Note: the PDK is modified. The flow below ran on IHP SG13G2 with a modified .lib file, in which the cells' delays, pin capacitances and power were randomly rescaled. The results are therefore not those of the original IHP SG13G2. The other PDK files (.lef, .gds, wire RC) are unchanged.

[config.mk]
export PLATFORM = ihp-sg13g2
export DESIGN_NAME = edge_detect_array
export DESIGN_NICKNAME = d
export VERILOG_FILES = /design/src/rtl/edge_detect_pkg.sv /design/src/rtl/edge_detect_channel.sv /design/src/rtl/edge_detect_array.sv
export SDC_FILE = /design/constraint.sdc
export NUM_CORES = 1
export LEC_CHECK = 0
export BUFFER_PORTS_ARGS = -buffer_cell sg13g2_buf_1
export CAP_MARGIN = 10
export CORE_AREA = 18 18 81 84
export CTS_CLUSTER_SIZE = 7
export DETAILED_ROUTE_END_ITERATION = 6
export DIE_AREA = 0 0 99 102
export LIB_FILES = /design/modified/sg13g2_stdcell_typ_1p20V_25C.lib
export MAX_ROUTING_LAYER = Metal4
export PLACE_DENSITY = 0.55
export SLEW_MARGIN = 15
export SYNTH_ARGS = -nofsm -noshare
export SYNTH_HDL_FRONTEND = slang
export SYNTH_SLANG_ARGS = --single-unit
[constraint.sdc]
create_clock -name clk -period 1 [get_ports clk]
set_clock_uncertainty 0.05 [all_clocks]
set_input_delay 0.05 -clock clk [delete_from_list [all_inputs] [get_ports clk]]
set_output_delay 0.05 -clock clk [all_outputs]
set_load 0.005 [all_outputs]
[src/rtl/edge_detect_pkg.sv]
// rtl/edge_detect_pkg.sv - shared types and helpers for the edge detector array
package edge_detect_pkg;

    localparam int MAX_SYNC_STAGES = 3;

    typedef enum logic [1:0] {
        EDGE_RISE = 2'b00,
        EDGE_FALL = 2'b01,
        EDGE_BOTH = 2'b10,
        EDGE_NONE = 2'b11
    } edge_mode_t;

    typedef enum logic [1:0] {
        ZERO = 2'b00,
        RISE = 2'b01,
        ONE  = 2'b10,
        FALL = 2'b11
    } edge_state_t;

    function automatic logic rise_enabled(input edge_mode_t m);
        return (m == EDGE_RISE) || (m == EDGE_BOTH);
    endfunction

    function automatic logic fall_enabled(input edge_mode_t m);
        return (m == EDGE_FALL) || (m == EDGE_BOTH);
    endfunction

endpackage

[src/rtl/edge_detect_channel.sv]
// rtl/edge_detect_channel.sv - one channel: synchroniser, edge FSM, tick qualification, sticky pending
module edge_detect_channel
    import edge_detect_pkg::*;
#(
    parameter int SYNC_STAGES = 2,
    parameter bit MOORE       = 1'b0
) (
    input  logic       clk,
    input  logic       reset,
    input  logic       level,
    input  logic [1:0] mode,
    input  logic       clr_pending,
    output logic       tick,
    output logic       pending
);

    localparam int STAGES = (SYNC_STAGES > MAX_SYNC_STAGES) ? MAX_SYNC_STAGES : SYNC_STAGES;

    logic        ls;
    logic        rise;
    logic        fall;
    edge_state_t state;
    edge_mode_t  edge_mode;

    generate
        if (STAGES == 0) begin : g_nosync
            assign ls = level;
        end else begin : g_sync
            logic [STAGES-1:0] s;
            always_ff @(posedge clk or posedge reset) begin
                if (reset) begin
                    s <= '0;
                end else begin
                    s[0] <= level;
                    for (int i = 1; i < STAGES; i++) begin
                        s[i] <= s[i-1];
                    end
                end
            end
            assign ls = s[STAGES-1];
        end
    endgenerate

    // State follows ls independent of mode, so changing mode can never fabricate an edge.
    always_ff @(posedge clk or posedge reset) begin
        if (reset) begin
            state <= ZERO;
        end else if (MOORE) begin
            case (state)
                ZERO:    if (ls) state <= RISE;
                RISE:    state <= ls ? ONE : FALL;
                ONE:     if (!ls) state <= FALL;
                FALL:    state <= ls ? RISE : ZERO;
                default: state <= ZERO;
            endcase
        end else begin
            state <= ls ? ONE : ZERO;
        end
    end

    assign rise = MOORE ? (state == RISE) : ((state == ZERO) && ls);
    assign fall = MOORE ? (state == FALL) : ((state == ONE) && !ls);

    assign edge_mode = edge_mode_t'(mode);

    // Gated by reset so an unsynchronised level cannot leak a tick while held in reset.
    assign tick = !reset && ((rise && rise_enabled(edge_mode)) || (fall && fall_enabled(edge_mode)));

    always_ff @(posedge clk or posedge reset) begin
        if (reset) begin
            pending <= 1'b0;
        end else if (tick) begin
            pending <= 1'b1;
        end else if (clr_pending) begin
            pending <= 1'b0;
        end
    end

endmodule

[src/rtl/edge_detect_array.sv]
// rtl/edge_detect_array.sv - N-channel edge detector with sticky per-channel event flags
module edge_detect_array
    import edge_detect_pkg::*;
#(
    parameter int N           = 4,
    parameter int SYNC_STAGES = 2,
    parameter bit MOORE       = 1'b0
) (
    input  logic         clk,
    input  logic         reset,
    input  logic [N-1:0] level,
    input  logic [1:0]   mode,
    input  logic [N-1:0] clr_pending,
    output logic [N-1:0] tick,
    output logic [N-1:0] pending,
    output logic         any_pending
);

    generate
        for (genvar ch = 0; ch < N; ch++) begin : g_ch
            edge_detect_channel #(
                .SYNC_STAGES (SYNC_STAGES),
                .MOORE       (MOORE)
            ) u_channel (
                .clk         (clk),
                .reset       (reset),
                .level       (level[ch]),
                .mode        (mode),
                .clr_pending (clr_pending[ch]),
                .tick        (tick[ch]),
                .pending     (pending[ch])
            );
        end
    endgenerate

    assign any_pending = |pending;

endmodule

[ihp-sg13g2_excerpts/config.mk]
# Some lines of ihp-sg13g2/config.mk
# A value set with ?= is a default, which the design's own settings replace.
export DONT_USE_CELLS += \
sg13g2_lgcp_1 \
sg13g2_sighold \
sg13g2_slgcp_1 \
sg13g2_dfrbp_2
export CORE_MARGIN ?= 17.5
export PLACE_DENSITY ?= 0.65
export MIN_ROUTING_LAYER    ?= Metal2
export MAX_ROUTING_LAYER    ?= Metal5
[ihp-sg13g2_excerpts/tech.lef]
# Some lines of ihp-sg13g2/lef/sg13g2_tech.lef
LAYER Metal2
  TYPE ROUTING ;
  DIRECTION VERTICAL ;
  PITCH 0.48 ;
  WIDTH 0.20 ;
END Metal2
LAYER Metal3
  TYPE ROUTING ;
  DIRECTION HORIZONTAL ;
  PITCH 0.42 ;
  WIDTH 0.20 ;
END Metal3
LAYER Metal4
  TYPE ROUTING ;
  DIRECTION VERTICAL ;
  PITCH 0.48 ;
  WIDTH 0.20 ;
END Metal4
LAYER Metal5
  TYPE ROUTING ;
  DIRECTION HORIZONTAL ;
  PITCH 0.42 ;
  WIDTH 0.20 ;
END Metal5
# Some lines of ihp-sg13g2/lef/sg13g2_stdcell.lef
SITE CoreSite
  CLASS CORE ;
  SIZE 0.48 BY 3.78 ;
END CoreSite
[ihp-sg13g2_excerpts/setRC.tcl]
# Some lines of ihp-sg13g2/setRC.tcl
# Resistance in kohm and capacitance in pF, per um of wire. Final timing uses extracted values instead.
set_layer_rc -layer Metal2 -resistance 2.53519E-03 -capacitance 1.69121E-04
set_layer_rc -layer Metal3 -resistance 1.54329E-03 -capacitance 1.82832E-04
set_layer_rc -layer Metal4 -resistance 6.31424E-04 -capacitance 1.66454E-04
set_layer_rc -layer Metal5 -resistance 6.84051E-04 -capacitance 8.57431E-05
set_wire_rc -signal -resistance 2.07259E-03 -capacitance 1.73072E-04
set_wire_rc -clock -resistance 2.48603E-03 -capacitance 1.44812E-04
[ihp-sg13g2_excerpts/modified/cells.lib]
/* Modified .lib (not the original IHP SG13G2 values) */
/* Excerpt of the modified library that the flow read. Cells: for some kinds of gate, the type with
   the most instances after synthesis (run 1). It also covers part of the worst setup path after
   layout (run 1). Some of that path's arcs have their delay table, with only the index points near
   the path's slews and loads. Of an arc's conditions, only those that set its delay on the path are
   kept. The other tables are samples, cut to their first index points. Other cells, attributes and
   tables are omitted. */
/* /design/modified/sg13g2_stdcell_typ_1p20V_25C.lib (modified) */
library (sg13g2_stdcell_typ_1p20V_25C) {
  delay_model : table_lookup;
  capacitive_load_unit (1,pf);
  leakage_power_unit : "1pW";
  time_unit : "1ns";
  voltage_unit : "1V";
  nom_voltage : 1.2;
  power_lut_template (POWER_7x7ds1) {
    variable_1 : input_transition_time;
    variable_2 : total_output_net_capacitance;
  }
  lu_table_template (TIMING_DELAY_7x7ds1) {
    variable_1 : input_net_transition;
    variable_2 : total_output_net_capacitance;
  }
  power_lut_template (passive_POWER_7x1ds1) {
    variable_1 : input_transition_time;
  }
  cell (sg13g2_a21oi_1) {
    area : 9.072;
    cell_leakage_power : 70.9757;
    pin (Y) {
      direction : "output";
      function : "!((A1*A2)+B1)";
    }
    pin (A1) {
      direction : "input";
      capacitance : 0.00367698;
    }
    pin (A2) {
      direction : "input";
      capacitance : 0.00372038;
    }
    pin (B1) {
      direction : "input";
      capacitance : 0.00351151;
    }
  }
  cell (sg13g2_a22oi_1) {
    area : 10.8486;
    pin (Y) {
      direction : "output";
      function : "!((A1*A2)+(B1*B2))";
      timing () {
        related_pin : "A2";
        timing_sense : negative_unate;
        timing_type : combinational;
        when : "(A1 * B1)";
        cell_fall (TIMING_DELAY_7x7ds1) {
          index_1 ("0.0186, 0.0966");
          index_2 ("0.001, 0.0234");
          values ( \
            "0.0469308, 0.139051", \
            "0.076214, 0.175263" \
          );
        }
      }
    }
    pin (A1) {
      direction : "input";
      capacitance : 0.0037864;
    }
    pin (A2) {
      direction : "input";
      capacitance : 0.00377674;
    }
    pin (B1) {
      direction : "input";
      capacitance : 0.0037062;
    }
    pin (B2) {
      direction : "input";
      capacitance : 0.00367878;
    }
  }
  cell (sg13g2_and2_1) {
    area : 9.072;
    cell_leakage_power : 123.849;
    pin (X) {
      direction : "output";
      function : "(A*B)";
      timing () {
        related_pin : "A";
        timing_sense : positive_unate;
        timing_type : combinational;
        cell_rise (TIMING_DELAY_7x7ds1) {
          index_1 ("0.0186, 0.0966");
          index_2 ("0.001, 0.0234, 0.039");
          values ( \
            "0.0822089, 0.167502, 0.221693", \
            "0.122124, 0.208624, 0.262721" \
          );
        }
      }
    }
    pin (A) {
      direction : "input";
      capacitance : 0.0030765;
    }
    pin (B) {
      direction : "input";
      capacitance : 0.00306871;
    }
  }
  cell (sg13g2_buf_1) {
    area : 7.2576;
    cell_leakage_power : 104.801;
    pin (X) {
      direction : "output";
      function : "A";
    }
    pin (A) {
      direction : "input";
      capacitance : 0.0027387;
    }
  }
  cell (sg13g2_buf_2) {
    area : 9.072;
    pin (X) {
      direction : "output";
      function : "A";
      timing () {
        related_pin : "A";
        timing_sense : positive_unate;
        timing_type : combinational;
        cell_rise (TIMING_DELAY_7x7ds1) {
          index_1 ("0.0186, 0.0966");
          index_2 ("0.001, 0.0468, 0.078");
          values ( \
            "0.0611144, 0.13756, 0.185264", \
            "0.101924, 0.179548, 0.2272" \
          );
        }
      }
    }
    pin (A) {
      direction : "input";
      capacitance : 0.0031693;
    }
  }
  cell (sg13g2_dfrbpq_1) {
    area : 48.9888;
    cell_leakage_power : 428.833;
    pin (Q) {
      direction : "output";
      function : "IQ";
      timing () {
        related_pin : "CLK";
        timing_sense : non_unate;
        timing_type : rising_edge;
        cell_rise (TIMING_DELAY_7x7ds1) {
          index_1 ("0.0186, 0.0966, 0.174");
          index_2 ("0.001, 0.0234, 0.039");
          values ( \
            "0.151623, 0.214909, 0.256926", \
            "0.188067, 0.251911, 0.29404", \
            "0.212965, 0.276693, 0.318811" \
          );
        }
      }
    }
    pin (CLK) {
      direction : "input";
      capacitance : 0.00296356;
      internal_power () {
        rise_power (passive_POWER_7x1ds1) {
          index_1 ("0.0186, 0.0966");
          values ( \
            "0.00806416, 0.00778216" \
          );
        }
      }
    }
    pin (D) {
      direction : "input";
      capacitance : 0.00151899;
    }
    pin (RESET_B) {
      direction : "input";
      capacitance : 0.00544273;
    }
    ff (IQ,IQN) {
      clear : "RESET_B'";
      clocked_on : "CLK";
      next_state : "D";
    }
  }
  cell (sg13g2_inv_1) {
    area : 5.4432;
    cell_leakage_power : 35.2818;
    pin (Y) {
      direction : "output";
      function : "!(A)";
      timing () {
        related_pin : "A";
        timing_sense : negative_unate;
        timing_type : combinational;
        cell_rise (TIMING_DELAY_7x7ds1) {
          index_1 ("0.0186, 0.0966");
          index_2 ("0.001, 0.0234, 0.039");
          values ( \
            "0.0271454, 0.112064, 0.169141", \
            "0.0525801, 0.16814, 0.227491" \
          );
        }
      }
    }
    pin (A) {
      direction : "input";
      capacitance : 0.00326889;
    }
  }
  cell (sg13g2_nand2b_1) {
    area : 9.072;
    cell_leakage_power : 74.5984;
    pin (Y) {
      direction : "output";
      function : "!(!A_N*B)";
      timing () {
        related_pin : "A_N";
        timing_sense : positive_unate;
        timing_type : combinational;
        cell_rise (TIMING_DELAY_7x7ds1) {
          index_1 ("0.0186, 0.0966");
          index_2 ("0.001, 0.0234, 0.039");
          values ( \
            "0.0458391, 0.103455, 0.141754", \
            "0.0751882, 0.133307, 0.17177" \
          );
        }
      }
      internal_power () {
        related_pin : "B";
        rise_power (POWER_7x7ds1) {
          index_1 ("0.0186, 0.0966, 0.174");
          index_2 ("0.001, 0.0234, 0.039");
          values ( \
            "0.00277043, 0.00297806, 0.00294254", \
            "0.00257425, 0.00279919, 0.00283196", \
            "0.00275106, 0.00271738, 0.002767" \
          );
        }
      }
    }
    pin (A_N) {
      direction : "input";
      capacitance : 0.00262335;
    }
    pin (B) {
      direction : "input";
      capacitance : 0.00353968;
    }
  }
  cell (sg13g2_nor2_2) {
    area : 10.8864;
    pin (Y) {
      direction : "output";
      function : "!(A+B)";
      timing () {
        related_pin : "A";
        timing_sense : negative_unate;
        timing_type : combinational;
        cell_rise (TIMING_DELAY_7x7ds1) {
          index_1 ("0.0966, 0.174");
          index_2 ("0.001, 0.0234");
          values ( \
            "0.07151, 0.156064", \
            "0.0850331, 0.183232" \
          );
        }
      }
    }
    pin (A) {
      direction : "input";
      capacitance : 0.00580332;
    }
    pin (B) {
      direction : "input";
      capacitance : 0.00560432;
    }
  }
  cell (sg13g2_nor2b_1) {
    area : 9.072;
    cell_leakage_power : 96.3909;
    pin (Y) {
      direction : "output";
      function : "!(A+!B_N)";
      internal_power () {
        related_pin : "B_N";
        rise_power (POWER_7x7ds1) {
          index_1 ("0.0186, 0.0966, 0.174");
          index_2 ("0.001, 0.0234, 0.039");
          values ( \
            "0.00571925, 0.00593849, 0.00592284", \
            "0.00558866, 0.00586928, 0.00599208", \
            "0.00554494, 0.0058027, 0.00581164" \
          );
        }
      }
    }
    pin (A) {
      direction : "input";
      capacitance : 0.00292348;
    }
    pin (B_N) {
      direction : "input";
      capacitance : 0.00226593;
    }
  }
  cell (sg13g2_o21ai_1) {
    area : 9.072;
    cell_leakage_power : 119.042;
    pin (Y) {
      direction : "output";
      function : "!((A1+A2)*B1)";
      timing () {
        related_pin : "A1";
        timing_sense : negative_unate;
        timing_type : combinational;
        cell_rise (TIMING_DELAY_7x7ds1) {
          index_1 ("0.0186, 0.0966, 0.174");
          index_2 ("0.001, 0.0234");
          values ( \
            "0.070852, 0.237045", \
            "0.101069, 0.271394", \
            "0.120717, 0.300791" \
          );
        }
      }
    }
    pin (A1) {
      direction : "input";
      capacitance : 0.00330412;
    }
    pin (A2) {
      direction : "input";
      capacitance : 0.00327379;
    }
    pin (B1) {
      direction : "input";
      capacitance : 0.00314544;
    }
  }
  cell (sg13g2_or4_1) {
    area : 14.5152;
    cell_leakage_power : 71.9832;
    pin (X) {
      direction : "output";
      function : "(A+B+C+D)";
      timing () {
        related_pin : "A";
        timing_sense : positive_unate;
        timing_type : combinational;
        cell_rise (TIMING_DELAY_7x7ds1) {
          index_1 ("0.0186, 0.0966, 0.174");
          index_2 ("0.001, 0.0234");
          values ( \
            "0.0763315, 0.155026", \
            "0.125012, 0.203533", \
            "0.158651, 0.238568" \
          );
        }
      }
    }
    pin (A) {
      direction : "input";
      capacitance : 0.00274312;
    }
    pin (B) {
      direction : "input";
      capacitance : 0.00264698;
    }
    pin (C) {
      direction : "input";
      capacitance : 0.00261225;
    }
    pin (D) {
      direction : "input";
      capacitance : 0.00252523;
    }
  }
  cell (sg13g2_xor2_1) {
    area : 14.5152;
    cell_leakage_power : 116.435;
    pin (X) {
      direction : "output";
      function : "(A^B)";
      timing () {
        related_pin : "A";
        timing_sense : non_unate;
        timing_type : combinational;
        cell_rise (TIMING_DELAY_7x7ds1) {
          index_1 ("0.0186, 0.0966, 0.174");
          index_2 ("0.001, 0.0234");
          values ( \
            "0.0816294, 0.265027", \
            "0.121402, 0.311036", \
            "0.145741, 0.349766" \
          );
        }
      }
    }
    pin (A) {
      direction : "input";
      capacitance : 0.00574527;
    }
    pin (B) {
      direction : "input";
      capacitance : 0.00513561;
    }
  }
}
Results with the modified .lib:
Use of the excerpt's cells after synthesis (run 1)
{"cell_type": "dfrbpq_1", "n": 16, "area_um2": 783.8}
{"cell_type": "nand2b_1", "n": 8, "area_um2": 72.6}
{"cell_type": "buf_1", "n": 8, "area_um2": 58.1}
{"cell_type": "nor2b_1", "n": 7, "area_um2": 63.5}
{"cell_type": "o21ai_1", "n": 4, "area_um2": 36.3}
{"cell_type": "a21oi_1", "n": 3, "area_um2": 27.2}
{"cell_type": "inv_1", "n": 2, "area_um2": 10.9}
{"cell_type": "or4_1", "n": 1, "area_um2": 14.5}
{"cell_type": "xor2_1", "n": 1, "area_um2": 14.5}
{"cell_type": "a22oi_1", "n": 1, "area_um2": 10.8}
{"cell_type": "and2_1", "n": 1, "area_um2": 9.1}
{"cell_type": "other types (2)", "n": 4, "area_um2": 30.8}
{"cell_type": "all cells", "n": 56, "area_um2": 1132.1}

Worst setup path after layout (run 1), arc by arc
Loads are pin plus wire capacitance. Wire resistance can move a delay away from a plain table lookup.
{"block": "layout_path_start", "path_kind": "flip-flop to output port", "launch_clock_arrival_ns": 0.2007}
{"cell_type": "dfrbpq_1", "arc": "CLK -> Q", "edge_in_out": "rise -> rise", "input_wire_delay_ns": 0.0000, "in_slew_ns": 0.0524, "load_pF": 0.0064, "arc_delay_ns": 0.1826, "out_arrival_ns": 0.3833}
{"cell_type": "nor2b_2", "arc": "B_N -> Y", "edge_in_out": "rise -> rise", "input_wire_delay_ns": 0.0000, "in_slew_ns": 0.0353, "load_pF": 0.0048, "arc_delay_ns": 0.1115, "out_arrival_ns": 0.4948}
{"cell_type": "a22oi_1", "arc": "A2 -> Y", "edge_in_out": "rise -> fall", "input_wire_delay_ns": 0.0000, "in_slew_ns": 0.0489, "load_pF": 0.0140, "arc_delay_ns": 0.1134, "out_arrival_ns": 0.6082}
{"cell_type": "nor2_2", "arc": "A -> Y", "edge_in_out": "fall -> rise", "input_wire_delay_ns": 0.0001, "in_slew_ns": 0.1146, "load_pF": 0.0059, "arc_delay_ns": 0.0938, "out_arrival_ns": 0.7021}
{"cell_type": "buf_2", "arc": "A -> X", "edge_in_out": "rise -> rise", "input_wire_delay_ns": 0.0001, "in_slew_ns": 0.0696, "load_pF": 0.0096, "arc_delay_ns": 0.1022, "out_arrival_ns": 0.8044}
{"block": "layout_capture", "arrival_time_ns": 0.8046, "required_ns": 0.9000, "setup_slack_ns": 0.0954}

Results with the modified .lib:
==> results of run 1 <==
[metrics by stage]
step	hold WS, ns	power (mW)	instances
final	0.108	1.02	86
after global routing	0.113	1.08	86
after CTS	0.0733	1.02	85
after detailed placement	0.0886	0.755	72
after global placement	0.0881	0.753	72
after floorplan	0.0313	0.720	56
[flip-flops by register name, summed over array words and instances, names as in the netlist]
register and flops:
g_ch.u_channel.g_sync.s 8, g_ch.u_channel.pending 4, g_ch.u_channel.state 4
[layout make-up]
type | instances | area [um2]
multi-input cells | 30 | 310
clock buffers | 5 | 45.4
fillers | 264 | 2540
flip-flops and latches | 16 | 786
repair buffers | 33 | 316
inverters | 2 | 12.7
[kinds of logic after synthesis]
| logic type | after synthesis | share of synthesized area |
|---|---|---|
| AO/OA/AOI/OAI | 8 | 0.0657 |
| flip-flops | 16 | 0.692 |
| XOR/XNOR | 1 | 0.0128 |
| buffers and inverters | 10 | 0.0609 |
| AND/OR/NAND/NOR | 21 | 0.168 |
[power by group]
part           switching (mW)  internal [mW]  total, mW
clock                   0.136          0.107      0.244
combinational          0.0454         0.0696      0.115
sequential             0.0133          0.648      0.661
total                   0.195          0.825       1.02
[what timing repair did]
item | CTS | global route
hold buffers | 8 | 0
resized for setup | 0 | 11
setup endpoints to repair | 0 | 3
setup buffers | 0 | 1
endpoints found under the hold margin | 8 | 0
[layer usage]
layer | part of all wire | wire, um | vias up | track usage
Metal1 | - | - | 249 | -
Metal5 | 0 | 0 | - | -
Metal4 | 0 | 0 | 0 | 0
Metal3 | 0.50 | 929 | 0 | 0.0494
Metal2 | 0.50 | 938 | 199 | 0.0677
[placed cells by master, fill, tap and decap left out]
cell type / netlist / layout
nor2_2: 0 / 2
a22oi_1: 1 / 1
nor2_1: 3 / 1
nand2b_1: 8 / 8
a21oi_1: 3 / 2
and2_1: 1 / 1
inv_2: 0 / 1
dfrbpq_2: 0 / 1
dfrbpq_1: 16 / 15
buf_1: 8 / 23
inv_1: 2 / 1
nor3_2: 0 / 1
buf_2: 0 / 7
dlygate4sd3_1: 0 / 8
or4_1: 1 / 1
xor2_1: 1 / 1
a21oi_2: 0 / 1
nor2b_2: 0 / 3
o21ai_1: 4 / 4
nor2b_1: 7 / 4
[final timing paths]
kind	start	end	slack (ns)	depth (start not counted)
setup / recovery	g_ch[1].u_channel.state[1]$_DFF_PP0_	tick[1]	0.1	4
hold / removal	reset	g_ch[2].u_channel.pending$_DFFE_PP0P_	0.11	2
setup reg to reg	g_ch[1].u_channel.state[1]$_DFF_PP0_	g_ch[1].u_channel.pending$_DFFE_PP0P_	0.22	4
hold reg to reg	g_ch[1].u_channel.g_sync.s[0]$_DFF_PP0_	g_ch[1].u_channel.g_sync.s[1]$_DFF_PP0_	0.14	0
max in group asynchronous	reset	g_ch[1].u_channel.g_sync.s[1]$_DFF_PP0_	0.41	3
min in group asynchronous	reset	g_ch[3].u_channel.state[1]$_DFF_PP0_	0.35	3
==> results.yml, run 1 <==
finish:
  area_delta_synth_final_pct: 29.8
  drive_gt1_frac: 0.186
  fin_nets: 100
  final_design_area_no_fill_mm2: 0.00147
  insertedDiodeCount: 0
  finalCoreUtilization: 0.367
place:
  io_buffers: 20
  gp_congestion: 0.569
  hpwl_um: 1380
  dp_slack_ns: 0.0966
  placed_area_mm2: 0.00125
synthesis:
  ys_ff_latch: 16
  synth-seq-area-share: 0.692
  syn_area_mm2: 0.00113
  synth_nets: 68
  synth_most_common_cell: "dfrbpq_1"
  synth_top_area_cell: "dfrbpq_1"
  yosysTopAreaCellShare: 0.692
  synth_warnings: 1
  ys_types: 13
  synth_flop_cell: "dfrbpq_1"
  netlist_top_cells_count: "dfrbpq_1 (16), buf_1 (8), nand2b_1 (8)"
  syn-mean-instance-area_um2: 20.2
  synth_area_leaders: "dfrbpq_1 (69%), nand2b_1 (6.4%), nor2b_1 (5.6%)"
  syn_inst: 56
sta:
  fanout_violations: 0
  layout_setup_ws_ns: 0.0954
  finalCriticalPeriod_ns: 0.905
  max_freq_mhz: 1110
  final_hold_viol_count: 0
  setup_tns_ns: 0
  slew_headroom: 0.906
  setup_viol: 0
  period_share: 0.905
  rsz0062_at_grt: "false"
  drv_slew: 0
  worstMarginPinSlew_ns: 0.237
floorplan:
  start_util: 0.282
  coreArea_mm2: 0.00401
  dieWidth_um: 99
  nWellTaps: 0
  dieHeight_um: 102
  num_rows: 17
  design.portCount: 21
  die-area_mm2: 0.0101
clock_tree:
  clockBufferDepth: 2
  cts_tree: "done"
  cts_buffers: 5
  clk_latency_ns: 0.20
  cts.sinks: 16
  cts_root_buffer: "buf_2"
  clkTransAtPathRegs_ns: 0.05
  cts-htree-levels: 2
setup_path:
  worst_ep_arrival_time_ns: 0.80
  end_kind: "output port"
  path_class: "flop to output port"
  worst_path_max_delay_cell: "dfrbpq_1"
  critPathMaxStageDelay_ns: 0.18
  path_cells: "nor2b_2, a22oi_1, nor2_2, buf_2"
  crit_buf_inv: 1
  critPathRequiredTime_ns: 0.90
  crit_family: "simple AND/OR/NAND/NOR gates"
  crit_fanout: 2
  start_kind: "flop"
power_and_ir_drop:
  p_leak_nw: 152
  vdd_drop_max_mv: 5.85
  powerDensity_mw_per_mm2: 694
routing:
  dr.pass1.iters: 3
  drtAntennaViolNets: 0
  wl_per_cell_um: 21.7
  viasPerCell: 5.21
  drcViolationCount: 0
  first_iter_violations: 17
  routed_wl_um: 1870
  num_vias: 448
job:
  cap_violations: 0
global_routing:
  grt_max_degree: 9
  grt_remaining_overflow: 0
  antenna_found_initial: 0
  grt_pass1_vias: 519
  grt_pass1_wl_um: 2950
  track_usage: 0.0399
min_path:
  hold_path_class: "primary input to flop"
outcome:
  status: "finished clean"
(Power assumes the default switching activity.)
==> run 2: changes to the inputs <==
Settings changed: SETUP_SLACK_MARGIN set to 0.15.
Results with the modified .lib:
==> run 2 against run 1 <==
Compared with the run above: clock-buffer cell count stayed put; maximum frequency increased by 1.7%; first-iteration DRC count fell by 5.9%; utilization rose by 0.95 points; critical path type unchanged.
==> results.yml, run 2 (synthesized netlist as in run 1, its figures left out) <==
routing:
  routed_wl_um: 1910
  drcViolationCount: 0
  drtAntennaViolNets: 0
  dr.pass1.iters: 2
  first_iter_violations: 16
  num_vias: 459
  viasPerCell: 5.16
  wl_per_cell_um: 21.4
setup_path:
  path_cells: "inv_2, and2_1, a21oi_2, nor2_2, buf_2"
  path_class: "flop to output port"
  worst_path_max_delay_cell: "dfrbpq_1"
  setup.worst_path.start: "g_ch[2].u_channel.g_sync.s[1]$_DFF_PP0_"
  crit_fanout: 2
  critPathRequiredTime_ns: 0.90
  end_kind: "output port"
  critPathMaxStageDelay_ns: 0.18
  r2r-start: "g_ch[2].u_channel.g_sync.s[1]$_DFF_PP0_"
  worstRegToRegCells: 5
  worst_ep_arrival_time_ns: 0.79
  crit_buf_inv: 2
  reg2reg_to: "g_ch[2].u_channel.pending$_DFFE_PP0P_"
  r2r_setup_slack_ns: 0.24
  crit_family: "flip-flops"
  start_kind: "flop"
floorplan:
  design.portCount: 21
  nWellTaps: 0
  start_util: 0.282
  coreArea_mm2: 0.00401
  die-area_mm2: 0.0101
  num_rows: 17
  dieWidth_um: 99
  dieHeight_um: 102
sta:
  drv_slew: 0
  setup_viol: 0
  fanout_violations: 0
  worstMarginPinSlew_ns: 0.242
  final_hold_viol_count: 0
  finalCriticalPeriod_ns: 0.890
  period_share: 0.890
  rsz0062_at_grt: "true"
  slew_headroom: 0.903
  setup_tns_ns: 0
  max_freq_mhz: 1120
clock_tree:
  cts_tree: "done"
  cts_buffers: 5
  clkTransAtPathRegs_ns: 0.05
  clockBufferDepth: 2
  clk_latency_ns: 0.20
  cts.sinks: 16
  cts_root_buffer: "buf_2"
  cts-htree-levels: 2
finish:
  final_common_cell: "buf_1"
  top_regs: "g_ch.u_channel.g_sync.s (8), g_ch.u_channel.pending (4), g_ch.u_channel.state (4)"
  multi_input_area_um2: 316
  largest_register_ffs: 8
  drive_gt1_frac: 0.258
  insertedDiodeCount: 0
  register_area_um2: 793
  final_cell_mix: "buf_1 (24), dfrbpq_1 (11), buf_2 (9)"
  regMostFlops: "g_ch.u_channel.g_sync.s"
  area_delta_synth_final_pct: 33.2
  fillers: 258
  finalCoreUtilization: 0.376
  fin_nets: 103
global_routing:
  grt_remaining_overflow: 0
  antenna_found_initial: 0
  grt_max_degree: 9
  track_usage: 0.0416
  grt_pass1_wl_um: 3090
  grt_pass1_vias: 528
place:
  io_buffers: 20
  hpwl_um: 1380
  gp_congestion: 0.569
job:
  cap_violations: 0
min_path:
  whs_path_depth: 2
  hold_path_class: "primary input to flop"
  min_from: "reset"
  whs_endpoint: "g_ch[2].u_channel.pending$_DFFE_PP0P_"
power_and_ir_drop:
  p_leak_nw: 151
  powerDensity_mw_per_mm2: 683
  vdd_drop_max_mv: 5.98
  power_mw: 1.03
outcome:
  status: "finished clean"
## run 2: cell types whose count changed in the layout (fill, tap and decap cells not counted), sizes merged
cell / change
buf: +3
## run 2: worst max-delay path by stage
stage / to / slack, ns / depth (start not counted)
finish: tick[2] / 0.11 / 5
CTS: tick[1] / 0.09 / 4
global placement: tick[2] / 0.11 / 6
detailed placement: tick[2] / 0.1 / 6
global route: tick[3] / 0.03 / 4
floorplan: g_ch[0].u_channel.g_sync.s[0]$_DFF_PP0_ / 0.32 / 1
## run 2: layer usage
layer | GRT usage | wire length, um | vias to the layer above
Metal2 | 0.0729 | 963 | 204
Metal3 | 0.0498 | 945 | 0
Metal4 | 0 | 0 | 0
Metal1 | - | - | 255
Metal5 | - | 0 | -
## run 2: layout make-up
type | count | share of cell area
clock buffer | 5 | 0.0301
sequential | 16 | 0.526
multi-input combinational | 30 | 0.209
timing repair buffer | 36 | 0.226
inverter | 2 | 0.00842
## run 2: worst reg2reg max path, stage delays in order, from the launching register on
cell	delay (ns)
dfrbpq_1	0.18
inv_2	0.05
and2_1	0.12
a21oi_2	0.07
buf_1	0.08
o21ai_1	0.08
## run 2: power by group
group / switching [mW] / total [mW] / internal, mW
clock network: 0.135 / 0.243 / 0.107
registers: 0.0132 / 0.664 / 0.651
logic: 0.0478 / 0.122 / 0.0744
total: 0.196 / 1.03 / 0.833
## run 2: repair_timing
item	4_1_cts	5_1_grt
endpoints found under the hold margin	8	0
setup buffers	1	3
gates resized for setup	6	12
hold buffers	8	0
setup endpoints to repair	4	5
pin swaps	1	4
## run 2: stage by stage
stage	instances	hold slack, ns	setup slack (ns)	area [um2]
floorplan	56	0.0313	0.316	1130
global placement	72	0.0881	0.112	1250
detailed placement	72	0.0886	0.0966	1250
CTS	86	0.0960	0.0876	1460
global route	89	0.138	0.0273	1510
finish	89	0.112	0.110	1510
==> run 3: changes to the inputs <==
Settings changed: PLACE_DENSITY 0.55 to 0.56, SYNTH_HIERARCHICAL set to 1.
Results with the modified .lib:
==> run 3 against run 2 <==
Compared with the run above: combinational power up 6%; area after synthesis up 3.2%; sequential power about the same; cell count up 9.0%; critical endpoint is now tick[1]; largest cell class unchanged; largest power group unchanged.
==> results.yml, run 3 <==
outcome:
  status: "finished clean"
power_and_ir_drop:
  powerDensity_mw_per_mm2: 659
  vdd_drop_max_mv: 4.62
  p_leak_nw: 148
synthesis:
  synth_flop_cell: "dfrbpq_1"
  synth-seq-area-share: 0.671
  syn-mean-instance-area_um2: 20.5
  synth_top_area_cell: "dfrbpq_1"
  syn_area_mm2: 0.00117
  ys_ff_latch: 16
  synth_nets: 69
  synth_area_leaders: "dfrbpq_1 (67%), nor2b_1 (12%), nand2b_1 (9.3%)"
  yosysTopAreaCellShare: 0.671
  netlist_top_cells_count: "dfrbpq_1 (16), nor2b_1 (16), nand2b_1 (12)"
  ys_types: 7
  synth_warnings: 7
  syn_inst: 57
sta:
  finalCriticalPeriod_ns: 0.924
  setup_viol: 0
  rsz0062_at_grt: "true"
  max_freq_mhz: 1080
  final_hold_viol_count: 0
  period_share: 0.924
  slew_headroom: 0.898
  setup_tns_ns: 0
  drv_slew: 0
  fanout_violations: 0
  whs_ns: 0.142
  worstMarginPinSlew_ns: 0.256
floorplan:
  num_rows: 17
  die-area_mm2: 0.0101
  dieHeight_um: 102
  design.portCount: 21
  coreArea_mm2: 0.00401
  start_util: 0.291
  dieWidth_um: 99
  nWellTaps: 0
setup_path:
  crit_fanout: 2
  end_kind: "output port"
  path_depth: 4
  reg2reg_to: "g_ch[1].u_channel/pending$_DFFE_PP0P_"
  worst_ep_arrival_time_ns: 0.82
  path_cells: "nor2b_1, o21ai_1, a21oi_2, buf_2"
  r2r_setup_slack_ns: 0.11
  start_kind: "flop"
  worst_path_max_delay_cell: "dfrbpq_2"
  path_class: "flop to output port"
  critPathRequiredTime_ns: 0.90
  worstRegToRegCells: 6
  r2r-start: "g_ch[1].u_channel/state[1]$_DFF_PP0_"
  crit_family: "flip-flops"
  crit_buf_inv: 1
  critPathMaxStageDelay_ns: 0.19
finish:
  drive_gt1_frac: 0.227
  insertedDiodeCount: 0
  largest_register_ffs: 8
  final_cell_mix: "buf_1 (23), nor2b_1 (12), nand2b_1 (12)"
  final_common_cell: "buf_1"
  top_regs: "g_ch.u_channel/g_sync.s (8), g_ch.u_channel/pending (4), g_ch.u_channel/state (4)"
  area_delta_synth_final_pct: 34.5
  fin_nets: 111
  regMostFlops: "g_ch.u_channel/g_sync.s"
min_path:
  whs_endpoint: "g_ch[2].u_channel/g_sync.s[1]$_DFF_PP0_"
  whs_path_depth: 0
  min_from: "g_ch[2].u_channel/g_sync.s[0]$_DFF_PP0_"
  hold_path_class: "flop to flop"
global_routing:
  grt_pass1_wl_um: 2980
  antenna_found_initial: 0
  grt_pass1_vias: 507
  grt_max_degree: 9
  track_usage: 0.0412
  grt_remaining_overflow: 0
routing:
  wl_per_cell_um: 21.2
  first_iter_violations: 17
  routed_wl_um: 2060
  drtAntennaViolNets: 0
  viasPerCell: 4.79
  drcViolationCount: 0
  num_vias: 465
  dr.pass1.iters: 4
clock_tree:
  cts_root_buffer: "buf_2"
  cts-htree-levels: 2
  clkTransAtPathRegs_ns: 0.05
  cts.sinks: 16
  clockBufferDepth: 2
  cts_buffers: 5
  cts_tree: "done"
  clk_latency_ns: 0.21
place:
  gp_congestion: 0.592
  hpwl_um: 1470
  io_buffers: 20
job:
  cap_violations: 0
run 3: changes by cell type in the layout (fill, tap and decap cells not counted), moves of 2 or more:
cell,change
nor2b_1,+8
nand2b_1,+4
inv_1,+3
a21oi_2,+2
nor2_2,-2
run 3: area by class of cell:
type,instances,area (um2)
fillers,257,2440
multi-input cells,37,377
clock buffers,5,45.4
flip-flops and latches,16,793
inverters,4,21.8
repair buffers,35,334
run 3: stage by stage:
| step | area, um2 | worst slack [ns] | std cells | util | power, mW |
|---|---|---|---|---|---|
| after detailed placement | 1330 | 0.128 | 79 | 0.331 | 0.766 |
| after global routing | 1570 | -0.0155 | 97 | 0.392 | 1.09 |
| after CTS | 1530 | 0.0991 | 95 | 0.382 | 1.04 |
| after floorplan | 1170 | 0.357 | 57 | - | 0.722 |
| after global placement | 1330 | 0.139 | 79 | 0.331 | 0.766 |
| final | 1570 | 0.0761 | 97 | 0.392 | 1.04 |
run 3: worst register-to-register path, stage by stage (launching register included):
cell	delay, ns
dfrbpq_2	0.19
nor2b_1	0.13
o21ai_1	0.09
a21oi_2	0.10
buf_1	0.10
buf_1	0.07
nand2b_1	0.05
run 3: how the worst max path moves through the flow:
stage,end,start,slack (ns)
2_1_floorplan,g_ch[2].u_channel/pending$_DFFE_PP0P_,g_ch[2].u_channel/state[1]$_DFF_PP0_,0.36
3_3_place_gp,g_ch[2].u_channel/pending$_DFFE_PP0P_,mode[0],0.14
3_5_place_dp,g_ch[2].u_channel/pending$_DFFE_PP0P_,mode[0],0.13
4_1_cts,tick[3],g_ch[3].u_channel/g_sync.s[1]$_DFF_PP0_,0.1
5_1_grt,tick[1],g_ch[1].u_channel/state[1]$_DFF_PP0_,-0.02
6_report,tick[1],g_ch[1].u_channel/state[1]$_DFF_PP0_,0.08
run 3: cell families (layout without fill, tap and decap cells):
group,count (synthesis),after routing,share of synthesized area
compound gates,8,8,0.0807
buf+inv,4,44,0.0186
flops,16,16,0.671
simple gates,29,29,0.230
run 3: routing by layer:
metal,track usage,wire (um),up-vias
Metal4,0,0,0
Metal2,0.0654,1130,191
Metal1,-,-,274
Metal3,0.0546,931,0
Metal5,-,0,-
run 3: power breakdown:
group / switching (mW) / internal [mW]
Combinational: 0.0477 / 0.0814
Clock: 0.135 / 0.107
Sequential: 0.0138 / 0.650
Total: 0.196 / 0.839
run 3: repair_timing:
item / 4_1_cts / 5_1_grt
setup endpoints to repair: 4 / 6
setup buffers: 3 / 2
endpoints found under the hold margin: 8 / 0
pin swaps: 3 / 1
hold buffers: 8 / 0
resized for setup: 4 / 9
